<file path="config.mk">
export PLATFORM = ihp-sg13g2
export DESIGN_NAME = spi_reg_bridge
export DESIGN_NICKNAME = d
export VERILOG_FILES = /design/src/rtl/spi_reg_pkg.sv /design/src/rtl/spi_sync_edge.sv /design/src/rtl/spi_reg_bridge.sv
export SDC_FILE = /design/constraint.sdc
export NUM_CORES = 1
export LEC_CHECK = 0
export BUFFER_PORTS_ARGS = -buffer_cell sg13g2_buf_2
export CAP_MARGIN = 20
export CORE_ASPECT_RATIO = 0.5
export CORE_MARGIN = 20
export CORE_UTILIZATION = 42
export CTS_CLUSTER_SIZE = 4
export DETAILED_ROUTE_END_ITERATION = 6
export RECOVER_POWER = 100
export SYNTH_ARGS = -nofsm -noshare
export SYNTH_HDL_FRONTEND = slang
export SYNTH_HIERARCHICAL = 1
export SYNTH_SLANG_ARGS = --single-unit
</file>
<file path="constraint.sdc">
create_clock -name clock -period 1.35 [get_ports clock]
set_input_delay 0.135 -clock clock [delete_from_list [all_inputs] [get_ports clock]]
set_output_delay 0.135 -clock clock [all_outputs]
set_load 0.05 [all_outputs]
</file>
<file path="src/rtl/spi_reg_pkg.sv">
// spi_reg_pkg: shared state encoding and frame layout constants for the SPI register bridge
package spi_reg_pkg;
    typedef enum logic [2:0] {IDLE, CMD, RD_ISSUE, RD_WAIT, DATA, COMMIT, DONE} state_t;
    localparam int CMD_RW_BIT = 7;
    localparam int CMD_RSVD_BIT = 6;
    localparam int FRAME_BITS = 16;
endpackage

</file>
<file path="src/rtl/spi_sync_edge.sv">
// spi_sync_edge: synchronizes the SPI pins into the system clock and detects sclk/cs_n edges
module spi_sync_edge #(
    parameter int SYNC_STAGES = 2
) (
    input  logic clock,
    input  logic reset,
    input  logic sclk,
    input  logic cs_n,
    input  logic mosi,
    output logic sclk_rise,
    output logic sclk_fall,
    output logic cs_fall,
    output logic cs_rise,
    output logic mosi_s
);
    // Index SYNC_STAGES is the previous synchronized sample used for edge detection.
    logic [SYNC_STAGES:0] sclk_q, cs_q;
    logic [SYNC_STAGES-1:0] mosi_q;

    always_ff @(posedge clock) begin
        if (reset) begin
            sclk_q <= '0;
            cs_q <= '1;
            mosi_q <= '0;
        end else begin
            sclk_q <= {sclk_q[SYNC_STAGES-1:0], sclk};
            cs_q <= {cs_q[SYNC_STAGES-1:0], cs_n};
            mosi_q <= {mosi_q[SYNC_STAGES-2:0], mosi};
        end
    end

    assign sclk_rise = sclk_q[SYNC_STAGES-1] & ~sclk_q[SYNC_STAGES];
    assign sclk_fall = ~sclk_q[SYNC_STAGES-1] & sclk_q[SYNC_STAGES];
    assign cs_rise = cs_q[SYNC_STAGES-1] & ~cs_q[SYNC_STAGES];
    assign cs_fall = ~cs_q[SYNC_STAGES-1] & cs_q[SYNC_STAGES];
    assign mosi_s = mosi_q[SYNC_STAGES-1];
endmodule

</file>
<file path="src/rtl/spi_reg_bridge.sv">
// spi_reg_bridge: SPI mode-0 target turning 16-bit host frames into register-file reads and writes
module spi_reg_bridge
    import spi_reg_pkg::*;
#(
    parameter int SYNC_STAGES = 2,
    parameter int ADDR_W = 6,
    parameter int DATA_W = 8
) (
    input  logic              clock,
    input  logic              reset,
    input  logic              spi_sclk,
    input  logic              spi_cs_n,
    input  logic              spi_mosi,
    output logic              spi_miso,
    output logic              spi_miso_oe,
    output logic [ADDR_W-1:0] address,
    output logic              write_en,
    output logic [DATA_W-1:0] wr_data,
    output logic              read_en,
    input  logic [DATA_W-1:0] rd_data,
    output logic              frame_error,
    output logic              busy
);
    localparam logic [3:0] CMD_LAST = 4'(FRAME_BITS - DATA_W - 1);
    localparam logic [3:0] DATA_LAST = 4'(FRAME_BITS - 1);

    state_t state;
    logic sclk_rise, sclk_fall, cs_fall, cs_rise, mosi_s;
    logic [3:0] cnt;
    logic [DATA_W-1:0] sr, miso_sr, shifted;
    logic [7:0] cmd;
    logic rw, overrun;

    spi_sync_edge #(.SYNC_STAGES(SYNC_STAGES)) u_sync (
        .clock(clock),
        .reset(reset),
        .sclk(spi_sclk),
        .cs_n(spi_cs_n),
        .mosi(spi_mosi),
        .sclk_rise(sclk_rise),
        .sclk_fall(sclk_fall),
        .cs_fall(cs_fall),
        .cs_rise(cs_rise),
        .mosi_s(mosi_s)
    );

    assign shifted = {sr[DATA_W-2:0], mosi_s};
    assign cmd = shifted[7:0];

    always_ff @(posedge clock) begin
        if (reset) begin
            state <= IDLE;
            cnt <= '0;
            sr <= '0;
            miso_sr <= '0;
            rw <= 1'b0;
            overrun <= 1'b0;
            address <= '0;
            wr_data <= '0;
            write_en <= 1'b0;
            read_en <= 1'b0;
            frame_error <= 1'b0;
            busy <= 1'b0;
            spi_miso_oe <= 1'b0;
            spi_miso <= 1'b0;
        end else begin
            write_en <= 1'b0;
            read_en <= 1'b0;
            frame_error <= 1'b0;
            // A CS rise outranks any sclk edge seen in the same cycle.
            if (cs_rise && state != IDLE) begin
                state <= IDLE;
                busy <= 1'b0;
                spi_miso_oe <= 1'b0;
                spi_miso <= 1'b0;
                frame_error <= state != DONE;
            end else begin
                case (state)
                    IDLE: if (cs_fall) begin
                        state <= CMD;
                        cnt <= '0;
                        miso_sr <= '0;
                        overrun <= 1'b0;
                        busy <= 1'b1;
                        spi_miso_oe <= 1'b1;
                        spi_miso <= 1'b0;
                    end
                    CMD: if (sclk_rise) begin
                        sr <= shifted;
                        cnt <= cnt + 4'd1;
                        if (cnt == CMD_LAST) begin
                            address <= cmd[ADDR_W-1:0];
                            // A reserved-bit command becomes a read that returns zeros without touching the register file.
                            rw <= cmd[CMD_RW_BIT] | cmd[CMD_RSVD_BIT];
                            frame_error <= cmd[CMD_RSVD_BIT];
                            state <= (cmd[CMD_RW_BIT] && !cmd[CMD_RSVD_BIT]) ? RD_ISSUE : DATA;
                        end
                    end
                    RD_ISSUE: begin
                        read_en <= 1'b1;
                        state <= RD_WAIT;
                    end
                    RD_WAIT: if (!read_en) begin
                        miso_sr <= rd_data;
                        state <= DATA;
                    end
                    DATA: if (sclk_rise) begin
                        sr <= shifted;
                        cnt <= cnt + 4'd1;
                        if (cnt == DATA_LAST) begin
                            if (!rw) wr_data <= shifted;
                            state <= rw ? DONE : COMMIT;
                        end
                    end else if (sclk_fall) begin
                        spi_miso <= miso_sr[DATA_W-1];
                        miso_sr <= {miso_sr[DATA_W-2:0], 1'b0};
                    end
                    COMMIT: begin
                        write_en <= 1'b1;
                        state <= DONE;
                    end
                    DONE: if (sclk_rise && !overrun) begin
                        frame_error <= 1'b1;
                        overrun <= 1'b1;
                    end
                    default: state <= IDLE;
                endcase
            end
        end
    end
endmodule
</file>
<file path="ihp-sg13g2_excerpts/config.mk">
# From ihp-sg13g2/config.mk (excerpt)
# A value set with ?= is a default, which the design's own settings replace.
export DONT_USE_CELLS += \
sg13g2_lgcp_1 \
sg13g2_sighold \
sg13g2_slgcp_1 \
sg13g2_dfrbp_2
export CORE_MARGIN ?= 17.5
export PLACE_DENSITY ?= 0.65
export MIN_ROUTING_LAYER    ?= Metal2
export MAX_ROUTING_LAYER    ?= Metal5
</file>
<file path="ihp-sg13g2_excerpts/tech.lef">
# From ihp-sg13g2/lef/sg13g2_tech.lef (excerpt)
LAYER Metal2
  TYPE ROUTING ;
  DIRECTION VERTICAL ;
  PITCH 0.48 ;
  WIDTH 0.20 ;
END Metal2
LAYER Metal3
  TYPE ROUTING ;
  DIRECTION HORIZONTAL ;
  PITCH 0.42 ;
  WIDTH 0.20 ;
END Metal3
LAYER Metal4
  TYPE ROUTING ;
  DIRECTION VERTICAL ;
  PITCH 0.48 ;
  WIDTH 0.20 ;
END Metal4
LAYER Metal5
  TYPE ROUTING ;
  DIRECTION HORIZONTAL ;
  PITCH 0.42 ;
  WIDTH 0.20 ;
END Metal5
# From ihp-sg13g2/lef/sg13g2_stdcell.lef (excerpt)
SITE CoreSite
  CLASS CORE ;
  SIZE 0.48 BY 3.78 ;
END CoreSite
</file>
<file path="ihp-sg13g2_excerpts/setRC.tcl">
# From ihp-sg13g2/setRC.tcl (excerpt)
# Resistance in kohm and capacitance in pF, per um of wire. Final timing uses extracted values instead.
set_layer_rc -layer Metal2 -resistance 2.53519E-03 -capacitance 1.69121E-04
set_layer_rc -layer Metal3 -resistance 1.54329E-03 -capacitance 1.82832E-04
set_layer_rc -layer Metal4 -resistance 6.31424E-04 -capacitance 1.66454E-04
set_layer_rc -layer Metal5 -resistance 6.84051E-04 -capacitance 8.57431E-05
set_wire_rc -signal -resistance 2.07259E-03 -capacitance 1.73072E-04
set_wire_rc -clock -resistance 2.48603E-03 -capacitance 1.44812E-04
</file>
<file path="ihp-sg13g2_excerpts/cells.lib">
/* An excerpt, not the whole library; the values are those that the flow read. It holds, for a
   selection of cell families, the type with the most instances after synthesis of run 1. It also
   covers part of the worst setup path after layout of run 1. Delay tables are given for some arcs
   of that path. Other cells, attributes and tables are omitted. */
/* ihp-sg13g2/lib/sg13g2_stdcell_typ_1p20V_25C.lib */
library (sg13g2_stdcell_typ_1p20V_25C) {
  delay_model : table_lookup;
  capacitive_load_unit (1,pf);
  leakage_power_unit : "1pW";
  time_unit : "1ns";
  voltage_unit : "1V";
  input_threshold_pct_fall : 50;
  input_threshold_pct_rise : 50;
  nom_temperature : 25;
  nom_voltage : 1.2;
  output_threshold_pct_fall : 50;
  output_threshold_pct_rise : 50;
  slew_lower_threshold_pct_fall : 20;
  slew_lower_threshold_pct_rise : 20;
  slew_upper_threshold_pct_fall : 80;
  slew_upper_threshold_pct_rise : 80;
  operating_conditions (sg13g2_stdcell_typ_1p20V_25C) {
    process : 1;
    temperature : 25;
    voltage : 1.2;
  }
  lu_table_template (TIMING_DELAY_7x7ds1) {
    variable_1 : input_net_transition;
    variable_2 : total_output_net_capacitance;
  }
  cell (sg13g2_a21oi_1) {
    area : 9.072;
    cell_leakage_power : 114.477;
    pin (Y) {
      direction : "output";
      function : "!((A1*A2)+B1)";
      timing () {
        related_pin : "A1";
        timing_sense : negative_unate;
        timing_type : combinational;
        cell_rise (TIMING_DELAY_7x7ds1) {
          index_1 ("0.0186, 0.0966, 0.174, 0.3294, 0.6408, 1.263, 2.5074");
          index_2 ("0.001, 0.0234, 0.039, 0.0648, 0.108, 0.18, 0.3");
          values ( \
            "0.0469102, 0.178703, 0.268736, 0.417645, 0.666346, 1.08112, 1.77306", \
            "0.0726478, 0.211162, 0.301619, 0.450773, 0.700058, 1.11469, 1.80719", \
            "0.0867366, 0.238452, 0.33006, 0.479457, 0.728737, 1.14493, 1.8359", \
            "0.104241, 0.286579, 0.384197, 0.536899, 0.787412, 1.20277, 1.8944", \
            "0.123357, 0.362764, 0.476565, 0.644055, 0.90416, 1.32262, 2.015", \
            "0.142695, 0.469674, 0.613915, 0.814119, 1.10644, 1.5496, 2.25152", \
            "0.167298, 0.610371, 0.806202, 1.06678, 1.42268, 1.93598, 2.69387" \
          );
        }
      }
    }
    pin (A1) {
      direction : "input";
      capacitance : 0.00301392;
      rise_capacitance : 0.00298592;
      fall_capacitance : 0.00304192;
    }
    pin (A2) {
      direction : "input";
      capacitance : 0.00304949;
      rise_capacitance : 0.00309582;
      fall_capacitance : 0.00300316;
    }
    pin (B1) {
      direction : "input";
      capacitance : 0.00287829;
      rise_capacitance : 0.0029488;
      fall_capacitance : 0.00280779;
    }
  }
  cell (sg13g2_dfrbpq_1) {
    area : 48.9888;
    cell_leakage_power : 510.516;
    pin (Q) {
      direction : "output";
      function : "IQ";
      timing () {
        related_pin : "CLK";
        timing_sense : non_unate;
        timing_type : rising_edge;
        cell_rise (TIMING_DELAY_7x7ds1) {
          index_1 ("0.0186, 0.0966, 0.174, 0.3294, 0.6408, 1.263, 2.5074");
          index_2 ("0.001, 0.0234, 0.039, 0.0648, 0.108, 0.18, 0.3");
          values ( \
            "0.156312, 0.221556, 0.264872, 0.336742, 0.456284, 0.655461, 0.98727", \
            "0.193883, 0.259702, 0.303134, 0.374646, 0.494267, 0.693571, 1.02603", \
            "0.219552, 0.28525, 0.328671, 0.400172, 0.519756, 0.718981, 1.05283", \
            "0.258003, 0.323679, 0.367198, 0.438686, 0.558207, 0.75734, 1.0894", \
            "0.313349, 0.378983, 0.422406, 0.494019, 0.613563, 0.812697, 1.14462", \
            "0.389671, 0.455303, 0.498808, 0.570266, 0.689911, 0.889149, 1.22102", \
            "0.492522, 0.55849, 0.601935, 0.673454, 0.793027, 0.992345, 1.32417" \
          );
        }
      }
    }
    pin (CLK) {
      direction : "input";
      capacitance : 0.00276968;
      rise_capacitance : 0.00296935;
      fall_capacitance : 0.00253673;
    }
    pin (D) {
      direction : "input";
      capacitance : 0.00141962;
      rise_capacitance : 0.00140953;
      fall_capacitance : 0.00142972;
    }
    pin (RESET_B) {
      direction : "input";
      capacitance : 0.00508666;
      rise_capacitance : 0.00509659;
      fall_capacitance : 0.00507838;
    }
    ff (IQ,IQN) {
      clear : "RESET_B'";
      clocked_on : "CLK";
      next_state : "D";
    }
  }
  cell (sg13g2_nand2_1) {
    area : 7.2576;
    cell_leakage_power : 81.2456;
    pin (Y) {
      direction : "output";
      function : "!(A*B)";
    }
    pin (A) {
      direction : "input";
      capacitance : 0.00288593;
      rise_capacitance : 0.00292764;
      fall_capacitance : 0.00284422;
    }
    pin (B) {
      direction : "input";
      capacitance : 0.00297812;
      rise_capacitance : 0.00309603;
      fall_capacitance : 0.0028602;
    }
  }
  cell (sg13g2_nor2b_1) {
    area : 9.072;
    cell_leakage_power : 130.258;
    pin (Y) {
      direction : "output";
      function : "!(A+!B_N)";
    }
    pin (A) {
      direction : "input";
      capacitance : 0.00292348;
      rise_capacitance : 0.00299738;
      fall_capacitance : 0.00284958;
    }
    pin (B_N) {
      direction : "input";
      capacitance : 0.00226593;
      rise_capacitance : 0.00229613;
      fall_capacitance : 0.00223574;
    }
  }
  cell (sg13g2_nor2b_2) {
    area : 12.7008;
    pin (Y) {
      direction : "output";
      function : "!(A+!B_N)";
      timing () {
        related_pin : "B_N";
        timing_sense : positive_unate;
        timing_type : combinational;
        cell_rise (TIMING_DELAY_7x7ds1) {
          index_1 ("0.0186, 0.0966, 0.174, 0.3294, 0.6408, 1.263, 2.5074");
          index_2 ("0.001, 0.0468, 0.078, 0.1296, 0.216, 0.36, 0.6");
          values ( \
            "0.0785573, 0.213982, 0.30378, 0.452294, 0.700361, 1.11411, 1.80351", \
            "0.116584, 0.252127, 0.34221, 0.490906, 0.739416, 1.15316, 1.84362", \
            "0.14183, 0.278166, 0.368214, 0.51686, 0.765546, 1.17908, 1.86885", \
            "0.178896, 0.316831, 0.406917, 0.555457, 0.803968, 1.21797, 1.90772", \
            "0.230183, 0.372619, 0.462722, 0.611102, 0.859727, 1.27363, 1.96328", \
            "0.299348, 0.451771, 0.541562, 0.690273, 0.938432, 1.35275, 2.04218", \
            "0.39223, 0.563752, 0.653312, 0.801278, 1.05065, 1.46385, 2.15312" \
          );
        }
      }
    }
    pin (A) {
      direction : "input";
      capacitance : 0.00567165;
      rise_capacitance : 0.00582798;
      fall_capacitance : 0.00551533;
    }
    pin (B_N) {
      direction : "input";
      capacitance : 0.00268047;
      rise_capacitance : 0.00272502;
      fall_capacitance : 0.00263592;
    }
  }
}
</file>
After elaboration in Yosys (flattened, before gate mapping)

Cells that the tools add are included.

Equality and inequality tests: 19
Reduce and logical (&&, ||, !) cells: 22
Muxes and demuxes: 30
Add/sub/neg operators: 1
Bitwise gates (word level): 12

Operators by type and width:

| cell                                           | number |
|---|---|
| 2-to-1 mux 8 bit                               | 4 |
| one-hot mux 8 bit (3 select lines)             | 1 |
| 2-to-1 mux 3 bit                               | 7 |
| one-hot mux 3 bit (7 select lines)             | 1 |
| inequality test 2 bit (second input constant)  | 9 |
| AND reduction 4 bit                            | 4 |
| 2-to-1 mux 1 bit                               | 10 |
| == test 3 bit (second input constant)          | 3 |
| 2-to-1 mux 4 bit                               | 2 |
| one-hot mux 4 bit (2 select lines)             | 1 |
| inverter 1 bit                                 | 7 |
| AND reduction 7 bit                            | 1 |
| == test 3 x 2 -> 1 bit (second input constant) | 2 |
| one-hot mux 1 bit (2 select lines)             | 3 |
| AND reduction 6 bit                            | 1 |
| nonzero test 2 bit                             | 3 |
| nonzero test 3 bit                             | 2 |
| AND reduction 5 bit                            | 1 |
| adder 4 x 1 -> 4 bit (second input constant)   | 1 |
| AND 1 bit                                      | 4 |
| == test 4 x 3 -> 1 bit (second input constant) | 1 |
| == test 4 bit (second input constant)          | 1 |
| OR reduction 2 bit                             | 2 |
| == test 3 x 1 -> 1 bit (second input constant) | 1 |
| other kinds (9)                                | 12 |

Input port bits: 13
Logic and storage cells: 100
Bits in registers: 51

Depth between registers and ports, before layout

Gate-level depths: netlist of run 1.

Word-level depth: 6
Depth in mapped cells: 7

Modules after synthesis

The synthesis of run 1 kept the hierarchy.

By module, submodules not included:

| module         | sequential area each (um^2) | area an instance (um^2) | times used | cells an instance |
|---|---|---|---|---|
| spi_reg_bridge | 2106.5                      | 4320.0                  | 1          | 266 |
| spi_sync_edge  | 391.9                       | 508.0                   | 1          | 21 |

Worst setup path after synthesis of run 1

OpenSTA, ideal clock, no wires.

Path type: flip-flop to flip-flop
Start: register u_sync.sclk_q[1]
End: register rw
Arrival: 974 ps
Stages on the path, launching flop included: 7
Setup slack: 251 ps
Cell sequence: dfrbpq_1 > nor2b_1 > nand3b_1 > or4_1 > buf_2 > nor3_2 > nor3_2

Cells in the longest elaborated chain, start to end: 2

RTL lines:

| what                          | line                 | source |
|---|---|---|
| start: declaration            | spi_sync_edge.sv:17  | `logic [SYNC_STAGES:0] sclk_q, cs_q;` |
| start signal: assignment      | spi_sync_edge.sv:26  | `sclk_q <= {sclk_q[SYNC_STAGES-1:0], sclk};` |
| AND 1 bit                     | spi_sync_edge.sv:32  | `assign sclk_rise = sclk_q[SYNC_STAGES-1] & ~sclk_q[SYNC_STAGES];` |
| named net sclk_rise           | spi_reg_bridge.sv:28 | `logic sclk_rise, sclk_fall, cs_fall, cs_rise, mosi_s;` |
| AND reduction 4 bit (no line) | --                   |  |
| end signal: assignment        | spi_reg_bridge.sv:94 | `rw <= cmd[CMD_RW_BIT] \| cmd[CMD_RSVD_BIT];` |
| end: declaration              | spi_reg_bridge.sv:32 | `logic rw, overrun;` |

The timed path passes the listed nets, and every way through them passes these cells.
A chain may end at the register's enable or synchronous reset.

Worst setup path after layout of run 1

Start: register state[2]
End: register wr_data[1]

Cells in the longest elaborated chain, start to end: 4
Elaborated cells on any way between the ends: 5
Classes of those cells: eq/ne (1); bitwise (1); reduce/logical (3)

RTL lines:

| what                            | line                  | source |
|---|---|---|
| start: declaration              | spi_reg_bridge.sv:27  | `state_t state;` |
| start signal: assignment        | spi_reg_bridge.sv:96  | `state <= (cmd[CMD_RW_BIT] && !cmd[CMD_RSVD_BIT]) ? RD_ISSUE : DATA;` |
| start signal: assignment        | spi_reg_bridge.sv:112 | `state <= rw ? DONE : COMMIT;` |
| nonzero test 3 bit              | spi_reg_bridge.sv:71  | `if (cs_rise && state != IDLE) begin` |
| logical AND 1 bit               | spi_reg_bridge.sv:71  |  |
| inverter 1 bit (no line)        | --                    |  |
| AND reduction 5 bit (no line) * | --                    |  |
| end signal: assignment          | spi_reg_bridge.sv:111 | `if (!rw) wr_data <= shifted;` |
| end: declaration                | spi_reg_bridge.sv:18  | `output logic [DATA_W-1:0] wr_data,` |

Mark *: on every way between the ends. The rest lies on a longest branch, timed or not.

Use of the excerpt's cells after synthesis of run 1

Cells by type:

| cell                          | number | area (um^2) |
|---|---|---|
| dfrbpq_1                      | 51     | 2498.4 |
| a21oi_1                       | 39     | 353.8 |
| nand2_1                       | 31     | 225.0 |
| nor2b_1                       | 21     | 190.5 |
| nor2b_2                       | 2      | 25.4 |
| types not in the excerpt (29) | 143    | 1534.9 |
| all cells                     | 287    | 4828.0 |

Slew, load and delay along the final worst setup path of run 1

Loads are pin plus wire capacitance. Wire resistance can move a delay away from a plain table lookup.

Path type: flip-flop to flip-flop
Launch clock arrival: 0.1759 ns

Arc by arc:

| cell     | pins     | transitions  | wire delay to the input (ns) | slew at the input (ns) | load capacitance (pF) | arc delay (ns) |
|---|---|---|---|---|---|---|
| dfrbpq_1 | CLK -> Q | rise -> rise | 0.0000                       | 0.0311                 | 0.0414                | 0.2774 |
| buf_2    | A -> X   | rise -> rise | 0.0008                       | 0.1730                 | 0.0295                | 0.1624 |
| nor2b_2  | B_N -> Y | rise -> rise | 0.0002                       | 0.0728                 | 0.0276                | 0.1834 |
| and2_1   | B -> X   | rise -> rise | 0.0003                       | 0.1347                 | 0.0082                | 0.1346 |
| buf_2    | A -> X   | rise -> rise | 0.0001                       | 0.0477                 | 0.0437                | 0.1352 |
| nand3_1  | B -> Y   | rise -> fall | 0.0009                       | 0.0979                 | 0.0079                | 0.1238 |
| a21oi_1  | A1 -> Y  | fall -> rise | 0.0001                       | 0.0923                 | 0.0036                | 0.0873 |

Arrival: 1.2824 ns
Data required time: 1.3990 ns
Setup slack: 0.1165 ns

==> results.ini, run 1 <==
[status]
status=finished clean

[place]
dp_worst_setup_slack_ns=0.0796
gp_congestion=0.493
port_buffers=32
dp_hpwl_mm=6.43
place_area_um2=5460

[clock_network]
cts_tree=built
ctsHoldBuffers=0
cts_buffers=9
clock_latency_ns=0.18
clock_sinks=51
cts_buffer_depth=2
root_buffer=buf_8
h-tree-depth=3
clkTransAtPathRegs_ns=0.03

[setup_path]
critPathKind=flip-flop to flip-flop
endpoint_kind=flip-flop
critical_path.most_common_cell=buf_2
path_buf_inv=2
critical_path.cell_chain=buf_2 > nor2b_2 > and2_1 > buf_2 > nand3_1 > a21oi_1
start_kind=flip-flop
arrival_ns=1.28
crit_fanout=8
cpPeakStageDelay_ns=0.28
cp.required_ns=1.40
cpLargestDelayFamily=simple AND/OR/NAND/NOR gates
cp_slowest_cell=dfrbpq_1

[job]
max_cap_violations=0

[final_layout]
fin_util_pct=52.0
syn_to_final_growth_pct=16.9
antenna_cells=0
fillers=653
stdcell_area_um2=5640
drive_gt1_share_pct=9.02
nets=398

[power]
ir_worst_vdd_uv=5040
p_switching_mw=0.553
finalPower_mw=3.24
combPwrFrac_pct=8.8
p_per_area_nw_per_um2=574
clockPowerShare_pct=27.0
p_int_mw=2.69
p_seq_share_pct=64.2
p_leak_nw=342
switching_share_pct=17.1

[synth]
synth_simple_gate_area_share_pct=25.0
synth_warnings=4
synthFlopType=dfrbpq_1
synthesis.instances=287
synth_most_common_cell=dfrbpq_1
yosys-top-cells-count=dfrbpq_1 (51), a21oi_1 (39), nand2_1 (31)
synth_compound_area_share_pct=13.1
yosysTopAreaCellShare_pct=51.7
syn_area_um2=4830
synth_xor_xnor_area_share_pct=0.601
syn_area_per_cell_um2=16.8
muxShareOfSynthArea_pct=3.76
synth_cell_type_count=34
synth_largest_area_cell=dfrbpq_1
synth_comb_area_leader=simple AND/OR/NAND/NOR gates
synth_seq_cells=51
synthTopCellsByArea=dfrbpq_1 (52%), a21oi_1 (7.3%), nand3_1 (4.9%), nand2_1 (4.7%), nor2b_1 (3.9%)
ys_seq_area_share_pct=51.7

[global_routing]
grt_usage_pct=5.31
grt_antenna_before_repair=0
grt_overflow=0
grt_pass1_wl_mm=13.9
grt_max_degree=9
grt_pass1_vias=2277

[timing]
rsz0062_at_grt=false
maxSlewHeadroom_pct=89.5
drv_fanout=0
min_period_ns=1.23
drv_slew=0
finalSetupTns_ns=0
setup_viol_count_final=0
fin_crit_sh_pct=91.4
hold_viol_final=0
clock.fmax_ghz=0.811
setup_ws_ns=0.117
worst_pin_slew_ns=0.263
finClkSkew_ns=0.00197

[floorplanning]
boundaryPins=33
die_h_um=116
start_util_pct=44.5
nWellTaps=0
die_x_um=192
coreArea_um2=10900
num_rows=19
die_area_um2=22200

[routing]
dr_total_vias=2169
drt_iter0_drc=127
ant_nets=0
firstDrtPassIters=4
finalWirelength_mm=8.36
drc=0
routedWlPerCell_um=21.5
viasPerCell=5.59

[worst_hold_path]
hold_path_class=primary input to flip-flop

metrics by stage:
step | cells | hold slack (ns)
2_1_floorplan | 336 | 0.188
3_3_place_gp | 374 | 0.252
3_5_place_dp | 374 | 0.251
4_1_cts | 388 | 0.0979
5_1_grt | 388 | 0.0948
6_report | 388 | 0.108
layout make-up:
type	instances	area (um^2)	share of cell area, %
Clock inverter	5	27.2	0.482
Sequential cell	51	2500	44.3
Inverter	10	54.4	0.964
Clock buffer	9	212	3.76
Timing Repair Buffer	58	452	8.00
Multi-Input combinational cell	204	2030	36.0
Tie cell	51	370	6.56
power by group through the flow:
stage	combinational (mW)	clock, mW	sequential [mW]
finish	0.287	0.875	2.08
global route	0.316	0.954	2.08
CTS	0.288	0.904	2.08
detailed placement	0.287	0	2.10
global placement	0.285	0	2.10
floorplan	0.239	0	2.09
repair_timing:
action                                 4_1_cts  5_1_grt
resized for setup                            0        3
setup buffers                                0        0
endpoints found under the hold margin        0        0
setup endpoints to repair                    0        7
layer usage:
| layer | track usage [%] | share of wire (%) | vias up | wire (um) |
|---|---|---|---|---|
| Metal3 | 8.46 | 45 | 31 | 3740 |
| Metal4 | 0 | 1.2 | 0 | 104 |
| Metal2 | 13.3 | 54 | 961 | 4510 |
| Metal5 | 0 | 0 | - | 0 |
| Metal1 | - | - | 1177 | - |
state kept, by name, indices dropped and copies added, names as in the netlist:
| signal | count |
|---|---|
| address | 6 |
| cnt | 4 |
| wr_data | 8 |
| overrun | 1 |
| frame_error | 1 |
| miso_sr | 8 |
| rw | 1 |
| state | 3 |
| write_en | 1 |
| read_en | 1 |
| u_sync/cs_q | 3 |
| busy | 1 |
| spi_miso | 1 |
| sr | 7 |
| u_sync/mosi_q | 2 |
| u_sync/sclk_q | 3 |
layout by cell type (no fill, tap or decap), types with 4 or more instances in the layout:
cell,n
a21oi_1,39
buf_1,41
nand2_1,31
buf_2,17
buf_8,9
a21o_1,5
mux2_1,10
inv_1,15
tiehi,51
nor2b_1,20
nand2b_1,5
o21ai_1,17
nor3_1,6
or2_1,4
nand3_1,26
nor2_1,8
dfrbpq_1,51
logic make-up after synthesis:
group	Yosys count
AO/OA/AOI/OAI	66
XOR/XNOR	2
buffers and inverters	30
flip-flops	51
multiplexers	10
other	2
AND/OR/NAND/NOR	126
worst paths after layout:
path	from	end	slack, ns	cells after the start
hold reg to reg	u_sync/mosi_q[0]$_SDFF_PP0_	u_sync/mosi_q[1]$_SDFF_PP0_	0.26	1
hold / removal	spi_mosi	u_sync/mosi_q[0]$_SDFF_PP0_	0.11	2
setup / recovery	state[2]$_SDFFE_PP0P_	wr_data[1]$_SDFFE_PP0P_	0.12	6
setup reg to reg	state[2]$_SDFFE_PP0P_	wr_data[1]$_SDFFE_PP0P_	0.12	6
Power figures use the tool's default switching activity.
==> run 2: changes to the inputs <==
--- a/config.mk
+++ b/config.mk
@@ -7,11 +7,14 @@
 export LEC_CHECK = 0
 export BUFFER_PORTS_ARGS = -buffer_cell sg13g2_buf_2
 export CAP_MARGIN = 20
+export CELL_PAD_IN_SITES_DETAIL_PLACEMENT = 1
+export CELL_PAD_IN_SITES_GLOBAL_PLACEMENT = 1
 export CORE_ASPECT_RATIO = 0.5
 export CORE_MARGIN = 20
-export CORE_UTILIZATION = 42
+export CORE_UTILIZATION = 40
 export CTS_CLUSTER_SIZE = 4
 export DETAILED_ROUTE_END_ITERATION = 6
+export PLACE_DENSITY_LB_ADDON = 0.1
 export RECOVER_POWER = 100
 export SYNTH_ARGS = -nofsm -noshare
 export SYNTH_HDL_FRONTEND = slang
==> results.ini, run 2 (synthesized netlist as in run 1, its figures left out) <==
[place]
gp_congestion=0.520  ; +5.5%
dp_worst_setup_slack_ns=0.143  ; +0.0635 ns
dp_hpwl_mm=7.09  ; +10%
port_buffers=32  ; unchanged

[global_routing]
grt_max_degree=9  ; unchanged
grt_overflow=0  ; unchanged
grt_antenna_before_repair=0  ; unchanged
grt_usage_pct=5.51  ; +0.20 points
grt_pass1_wl_mm=14.8  ; +6.5%
grt_pass1_vias=2396  ; +5.2%

[timing]
finClkSkew_ns=0.00276  ; +0.000793 ns
drv_slew=0  ; unchanged
min_period_ns=1.22  ; -0.0109 ns
drv_fanout=0  ; unchanged
setup_viol_count_final=0  ; unchanged
maxSlewHeadroom_pct=89.7  ; +0.23 points
hold_viol_final=0  ; unchanged
rsz0062_at_grt=false
worst_pin_slew_ns=0.258  ; -0.00579 ns
setup_ws_ns=0.127  ; +0.0109 ns
fin_crit_sh_pct=90.6  ; -0.81 points
finalSetupTns_ns=0  ; unchanged
clock.fmax_ghz=0.818  ; +0.89%

[worst_hold_path]
hold_path_class=primary input to flip-flop
hold_depth=2  ; unchanged

[clock_network]
clkTransAtPathRegs_ns=0.03  ; about the same
cts_tree=built
post_cts.repair.setup_buffers=0  ; unchanged
root_buffer=buf_8
cts_buffers=9  ; unchanged
clock_sinks=51  ; unchanged
cts_buffer_depth=2  ; unchanged
h-tree-depth=3  ; unchanged
clock_latency_ns=0.18  ; about the same

[routing]
routedWlPerCell_um=23.3  ; +8.2%
finalWirelength_mm=9.06  ; +8.5%
ant_nets=0  ; unchanged
dr_total_vias=2167  ; -0.092%
viasPerCell=5.57  ; -0.35%
drt_iter0_drc=72  ; -43%
drc=0  ; unchanged
firstDrtPassIters=4  ; unchanged

[setup_path]
worstRegToRegCells=5  ; -1
arrival_ns=1.27  ; about the same
cp_slowest_cell=or4_2
start_kind=flip-flop
critPathKind=flip-flop to flip-flop
endpoint_kind=flip-flop
cpPeakStageDelay_ns=0.35  ; +0.07 ns
cp.required_ns=1.40  ; about the same
critical_path.cell_chain=nor2b_1 > nand2b_2 > or4_2 > o21ai_1 > a21oi_1
crit_fanout=8  ; unchanged

[final_layout]
drive_gt1_share_pct=9.77  ; +0.75 points
antenna_cells=0  ; unchanged
syn_to_final_growth_pct=17.5
final_cell_mix=dfrbpq_1 (51), tiehi (51), buf_1 (41), a21oi_1 (39), nand2_1 (31)
reg_top3=miso_sr x8, wr_data x8, sr x7
nets=399  ; +0.25%

[floorplanning]
num_rows=19  ; unchanged
die_x_um=195  ; +2.0%
boundaryPins=33  ; unchanged
die_area_um2=23000  ; +3.6%
die_h_um=118  ; +1.6%
nWellTaps=0  ; unchanged
start_util_pct=43.4  ; -1.1 points
coreArea_um2=11100  ; +2.5%

[power]
ir_worst_vdd_uv=3770  ; -25%
p_per_area_nw_per_um2=573  ; -0.19%
p_leak_nw=329  ; -3.9%

[status]
status=finished clean

[job]
max_cap_violations=0  ; unchanged

-- run 2: cell count changes in the layout (fill, tap and decap cells not counted), sizes merged --
cell / delta
buf: +1
-- run 2: area by class of cell --
cell class              count  area, um^2
repair buffers             59         461
tie cells                  51         370
fillers                   768        5460
inverters                  10        54.4
flip-flops and latches     51        2500
clock buffers               9         212
multi-input cells         204        2050
clock inverters             5        27.2
-- run 2: repair_timing --
item	CTS	global route
endpoints found under the setup margin	0	1
hold buffers	0	0
resized for setup	0	1
endpoints found under the hold margin	0	0
-- run 2: power by group --
group,internal [mW],switching (mW),total [mW]
sequential,2.06,0.0181,2.08
combinational,0.122,0.172,0.295
clock,0.502,0.373,0.875
-- run 2: per-layer routing --
| layer | global-route usage [%] | wire [um] |
|---|---|---|
| Metal3 | 9.15 | 4160 |
| Metal4 | 0.0590 | 71 |
| Metal2 | 13.3 | 4830 |
| Metal5 | 0 | 0 |
-- run 2: critical path: cells and delay by family (launching register included) --
kind	cells	cell delay, ns
AO/OA/AOI/OAI	2	0.20
flip-flops	1	0.19
AND/OR/NAND/NOR	3	0.71
-- run 2: worst paths after layout --
check | from | to | slack (ns)
min | spi_mosi | u_sync/mosi_q[0]$_SDFF_PP0_ | 0.11
max reg2reg | u_sync/sclk_q[1]$_SDFF_PP0_ | wr_data[0]$_SDFFE_PP0P_ | 0.13
min reg2reg | u_sync/mosi_q[0]$_SDFF_PP0_ | u_sync/mosi_q[1]$_SDFF_PP0_ | 0.26
max | u_sync/sclk_q[1]$_SDFF_PP0_ | wr_data[0]$_SDFFE_PP0P_ | 0.13
-- run 2: stage by stage --
stage / power [mW] / utilization [%] / hold WS (ns) / cells / instance area (um^2)
after floorplan: 2.33 / - / 0.188 / 336 / 5180
after global placement: 2.39 / 49.2 / 0.249 / 375 / 5470
after detailed placement: 2.39 / 49.2 / 0.253 / 375 / 5470
after CTS: 3.29 / 51.3 / 0.101 / 389 / 5710
after global routing: 3.37 / 51.0 / 0.100 / 389 / 5670
final: 3.25 / 51.0 / 0.112 / 389 / 5670
==> run 3: changes to the inputs <==
--- a/config.mk
+++ b/config.mk
@@ -16,6 +16,8 @@
 export DETAILED_ROUTE_END_ITERATION = 6
 export PLACE_DENSITY_LB_ADDON = 0.1
 export RECOVER_POWER = 100
+export SETUP_SLACK_MARGIN = 0.2
+export SLEW_MARGIN = 20
 export SYNTH_ARGS = -nofsm -noshare
 export SYNTH_HDL_FRONTEND = slang
 export SYNTH_HIERARCHICAL = 1
==> results.ini, run 3 (synthesized netlist as in run 1, its figures left out) <==
[routing]
dr_total_vias=2262  ; +4.4%
viasPerCell=5.53  ; -0.72%
drc=0  ; unchanged
ant_nets=0  ; unchanged
drt_iter0_drc=99  ; +38%
finalWirelength_mm=9.47  ; +4.5%
firstDrtPassIters=4  ; unchanged
routedWlPerCell_um=23.1  ; -0.65%

[setup_path]
arrival_ns=1.21  ; -0.06 ns
cpLargestDelayFamily=buffers and inverters
cp-startpoint=state[1]$_SDFFE_PP0P_
cp.required_ns=1.40  ; about the same
critical_path.cell_chain=buf_1 > or3_1 > buf_1 > nand2_1 > a21oi_1
critPathKind=flip-flop to flip-flop
cpPeakStageDelay_ns=0.29  ; -0.06 ns
cp_slowest_cell=dfrbpq_1
rr_startpoint=state[1]$_SDFFE_PP0P_
crit_fanout=8  ; unchanged
critical_path.most_common_cell=buf_1
path_buf_inv=2  ; +2
start_kind=flip-flop
endpoint_kind=flip-flop

[power]
ir_worst_vdd_uv=3420  ; -9.2%
combPwrFrac_pct=9.7  ; +0.6 points
p_leak_nw=312  ; -4.9%
p_int_mw=2.71  ; +0.67%
clockPowerShare_pct=26.8  ; about the same
switching_share_pct=17.6  ; +0.30 points
p_seq_share_pct=63.5  ; -0.5 points
finalPower_mw=3.29  ; +1.0%
p_switching_mw=0.579  ; +2.8%
p_per_area_nw_per_um2=551  ; -3.9%

[timing]
drv_slew=0  ; unchanged
worst_pin_slew_ns=0.282  ; +0.0245 ns
finalSetupTns_ns=0  ; unchanged
setup_viol_count_final=0  ; unchanged
finClkSkew_ns=0.00322  ; +0.000459 ns
clock.fmax_ghz=0.860  ; +5.1%
maxSlewHeadroom_pct=88.7  ; -0.98 points
fin_crit_sh_pct=86.2  ; -4.4 points
min_period_ns=1.16  ; -0.0594 ns
hold_viol_final=0  ; unchanged
rsz0062_at_grt=true
drv_fanout=0  ; unchanged
fin_hold_ws_ns=0.110  ; -0.00201 ns

[global_routing]
grt_overflow=0  ; unchanged
grt_antenna_before_repair=0  ; unchanged
grt_pass1_vias=2411  ; +0.63%
grt_usage_pct=5.53  ; +0.017 points
grt_max_degree=9  ; unchanged
grt_pass1_wl_mm=14.8  ; +0.29%

[clock_network]
clock_latency_ns=0.18  ; about the same
cts_tree=built
ctsHoldBuffers=0  ; unchanged
root_buffer=buf_8
clock_sinks=51  ; unchanged
clkTransAtPathRegs_ns=0.03  ; about the same
cts_buffer_depth=2  ; unchanged
cts_buffers=9  ; unchanged
h-tree-depth=3  ; unchanged

[floorplanning]
boundaryPins=33  ; unchanged
start_util_pct=43.4  ; unchanged
die_h_um=118  ; unchanged
die_x_um=195  ; unchanged
die_area_um2=23000  ; unchanged
nWellTaps=0  ; unchanged
num_rows=19  ; unchanged
coreArea_um2=11100  ; unchanged

[job]
max_cap_violations=0  ; unchanged

[final_layout]
final_cell_mix=buf_1 (55), tiehi (51), dfrbpq_1 (49), a21oi_1 (33)
drive_gt1_share_pct=14.9  ; +5.1 points
syn_to_final_growth_pct=23.6
reg_top3=miso_sr x8, wr_data x8, sr x7
nets=419  ; +5.0%
final_common_cell=buf_1
stdcell_area_um2=5970  ; +5.2%
antenna_cells=0  ; unchanged
fillers=759  ; -1.2%

[status]
status=finished clean

[worst_hold_path]
hold_path_class=primary input to flip-flop
holdCritStartpoint=spi_mosi

[place]
port_buffers=32  ; unchanged
place_area_um2=5470  ; unchanged
dp_hpwl_mm=7.09  ; unchanged
gp_congestion=0.520  ; unchanged

[run 3: final timing paths]
check,slack (ns),cells after the start,endpoint
max,0.19,5,sr[4]$_SDFFE_PP0P_
min,0.11,2,u_sync/mosi_q[0]$_SDFF_PP0_
max reg2reg,0.19,5,sr[4]$_SDFFE_PP0P_
min reg2reg,0.26,1,u_sync/mosi_q[1]$_SDFF_PP0_
[run 3: repair_timing]
action                                 in CTS  in global routing
endpoints found under the hold margin       0                  0
setup buffers                               5                 15
pin swaps                                   2                 20
gates resized for setup                     6                 29
setup endpoints to repair                  35                 37
[run 3: worst reg2reg max path, stage delays in order, from the launching register on]
cell	delay [ns]
dfrbpq_1	0.29
buf_1	0.19
or3_1	0.19
buf_1	0.20
nand2_1	0.09
a21oi_1	0.08
[run 3: through the flow]
| step | setup slack [ns] | utilization (%) | instances |
|---|---|---|---|
| 2_1_floorplan | 0.251 | - | 336 |
| 3_3_place_gp | 0.159 | 49.2 | 375 |
| 3_5_place_dp | 0.143 | 49.2 | 375 |
| 4_1_cts | 0.205 | 51.8 | 394 |
| 5_1_grt | 0.0946 | 53.6 | 409 |
| 6_report | 0.187 | 53.6 | 409 |
[run 3: cell type report]
class	count	area (um^2)	share of cell area (%)
Timing Repair Buffer	79	682	11.4
Clock buffer	9	212	3.56
Sequential cell	51	2500	41.9
Tie cell	51	370	6.20
Clock inverter	5	27.2	0.456
Multi-Input combinational cell	204	2120	35.5
Inverter	10	54.4	0.912
[run 3: metal layers]
metal   global-route usage, %  routed length, um  vias up
Metal1                      -                  -     1221
Metal3                   9.17               4190       28
Metal2                   13.4               5130     1013
Metal4                 0.0590                139        0
Metal5                      0                  0        -
[run 3: power groups by stage]
stage | registers (mW) | logic, mW | clock network, mW
global placement | 2.10 | 0.285 | 0
finish | 2.09 | 0.319 | 0.881
global route | 2.09 | 0.347 | 0.963
CTS | 2.08 | 0.305 | 0.914
floorplan | 2.09 | 0.239 | 0
detailed placement | 2.10 | 0.292 | 0
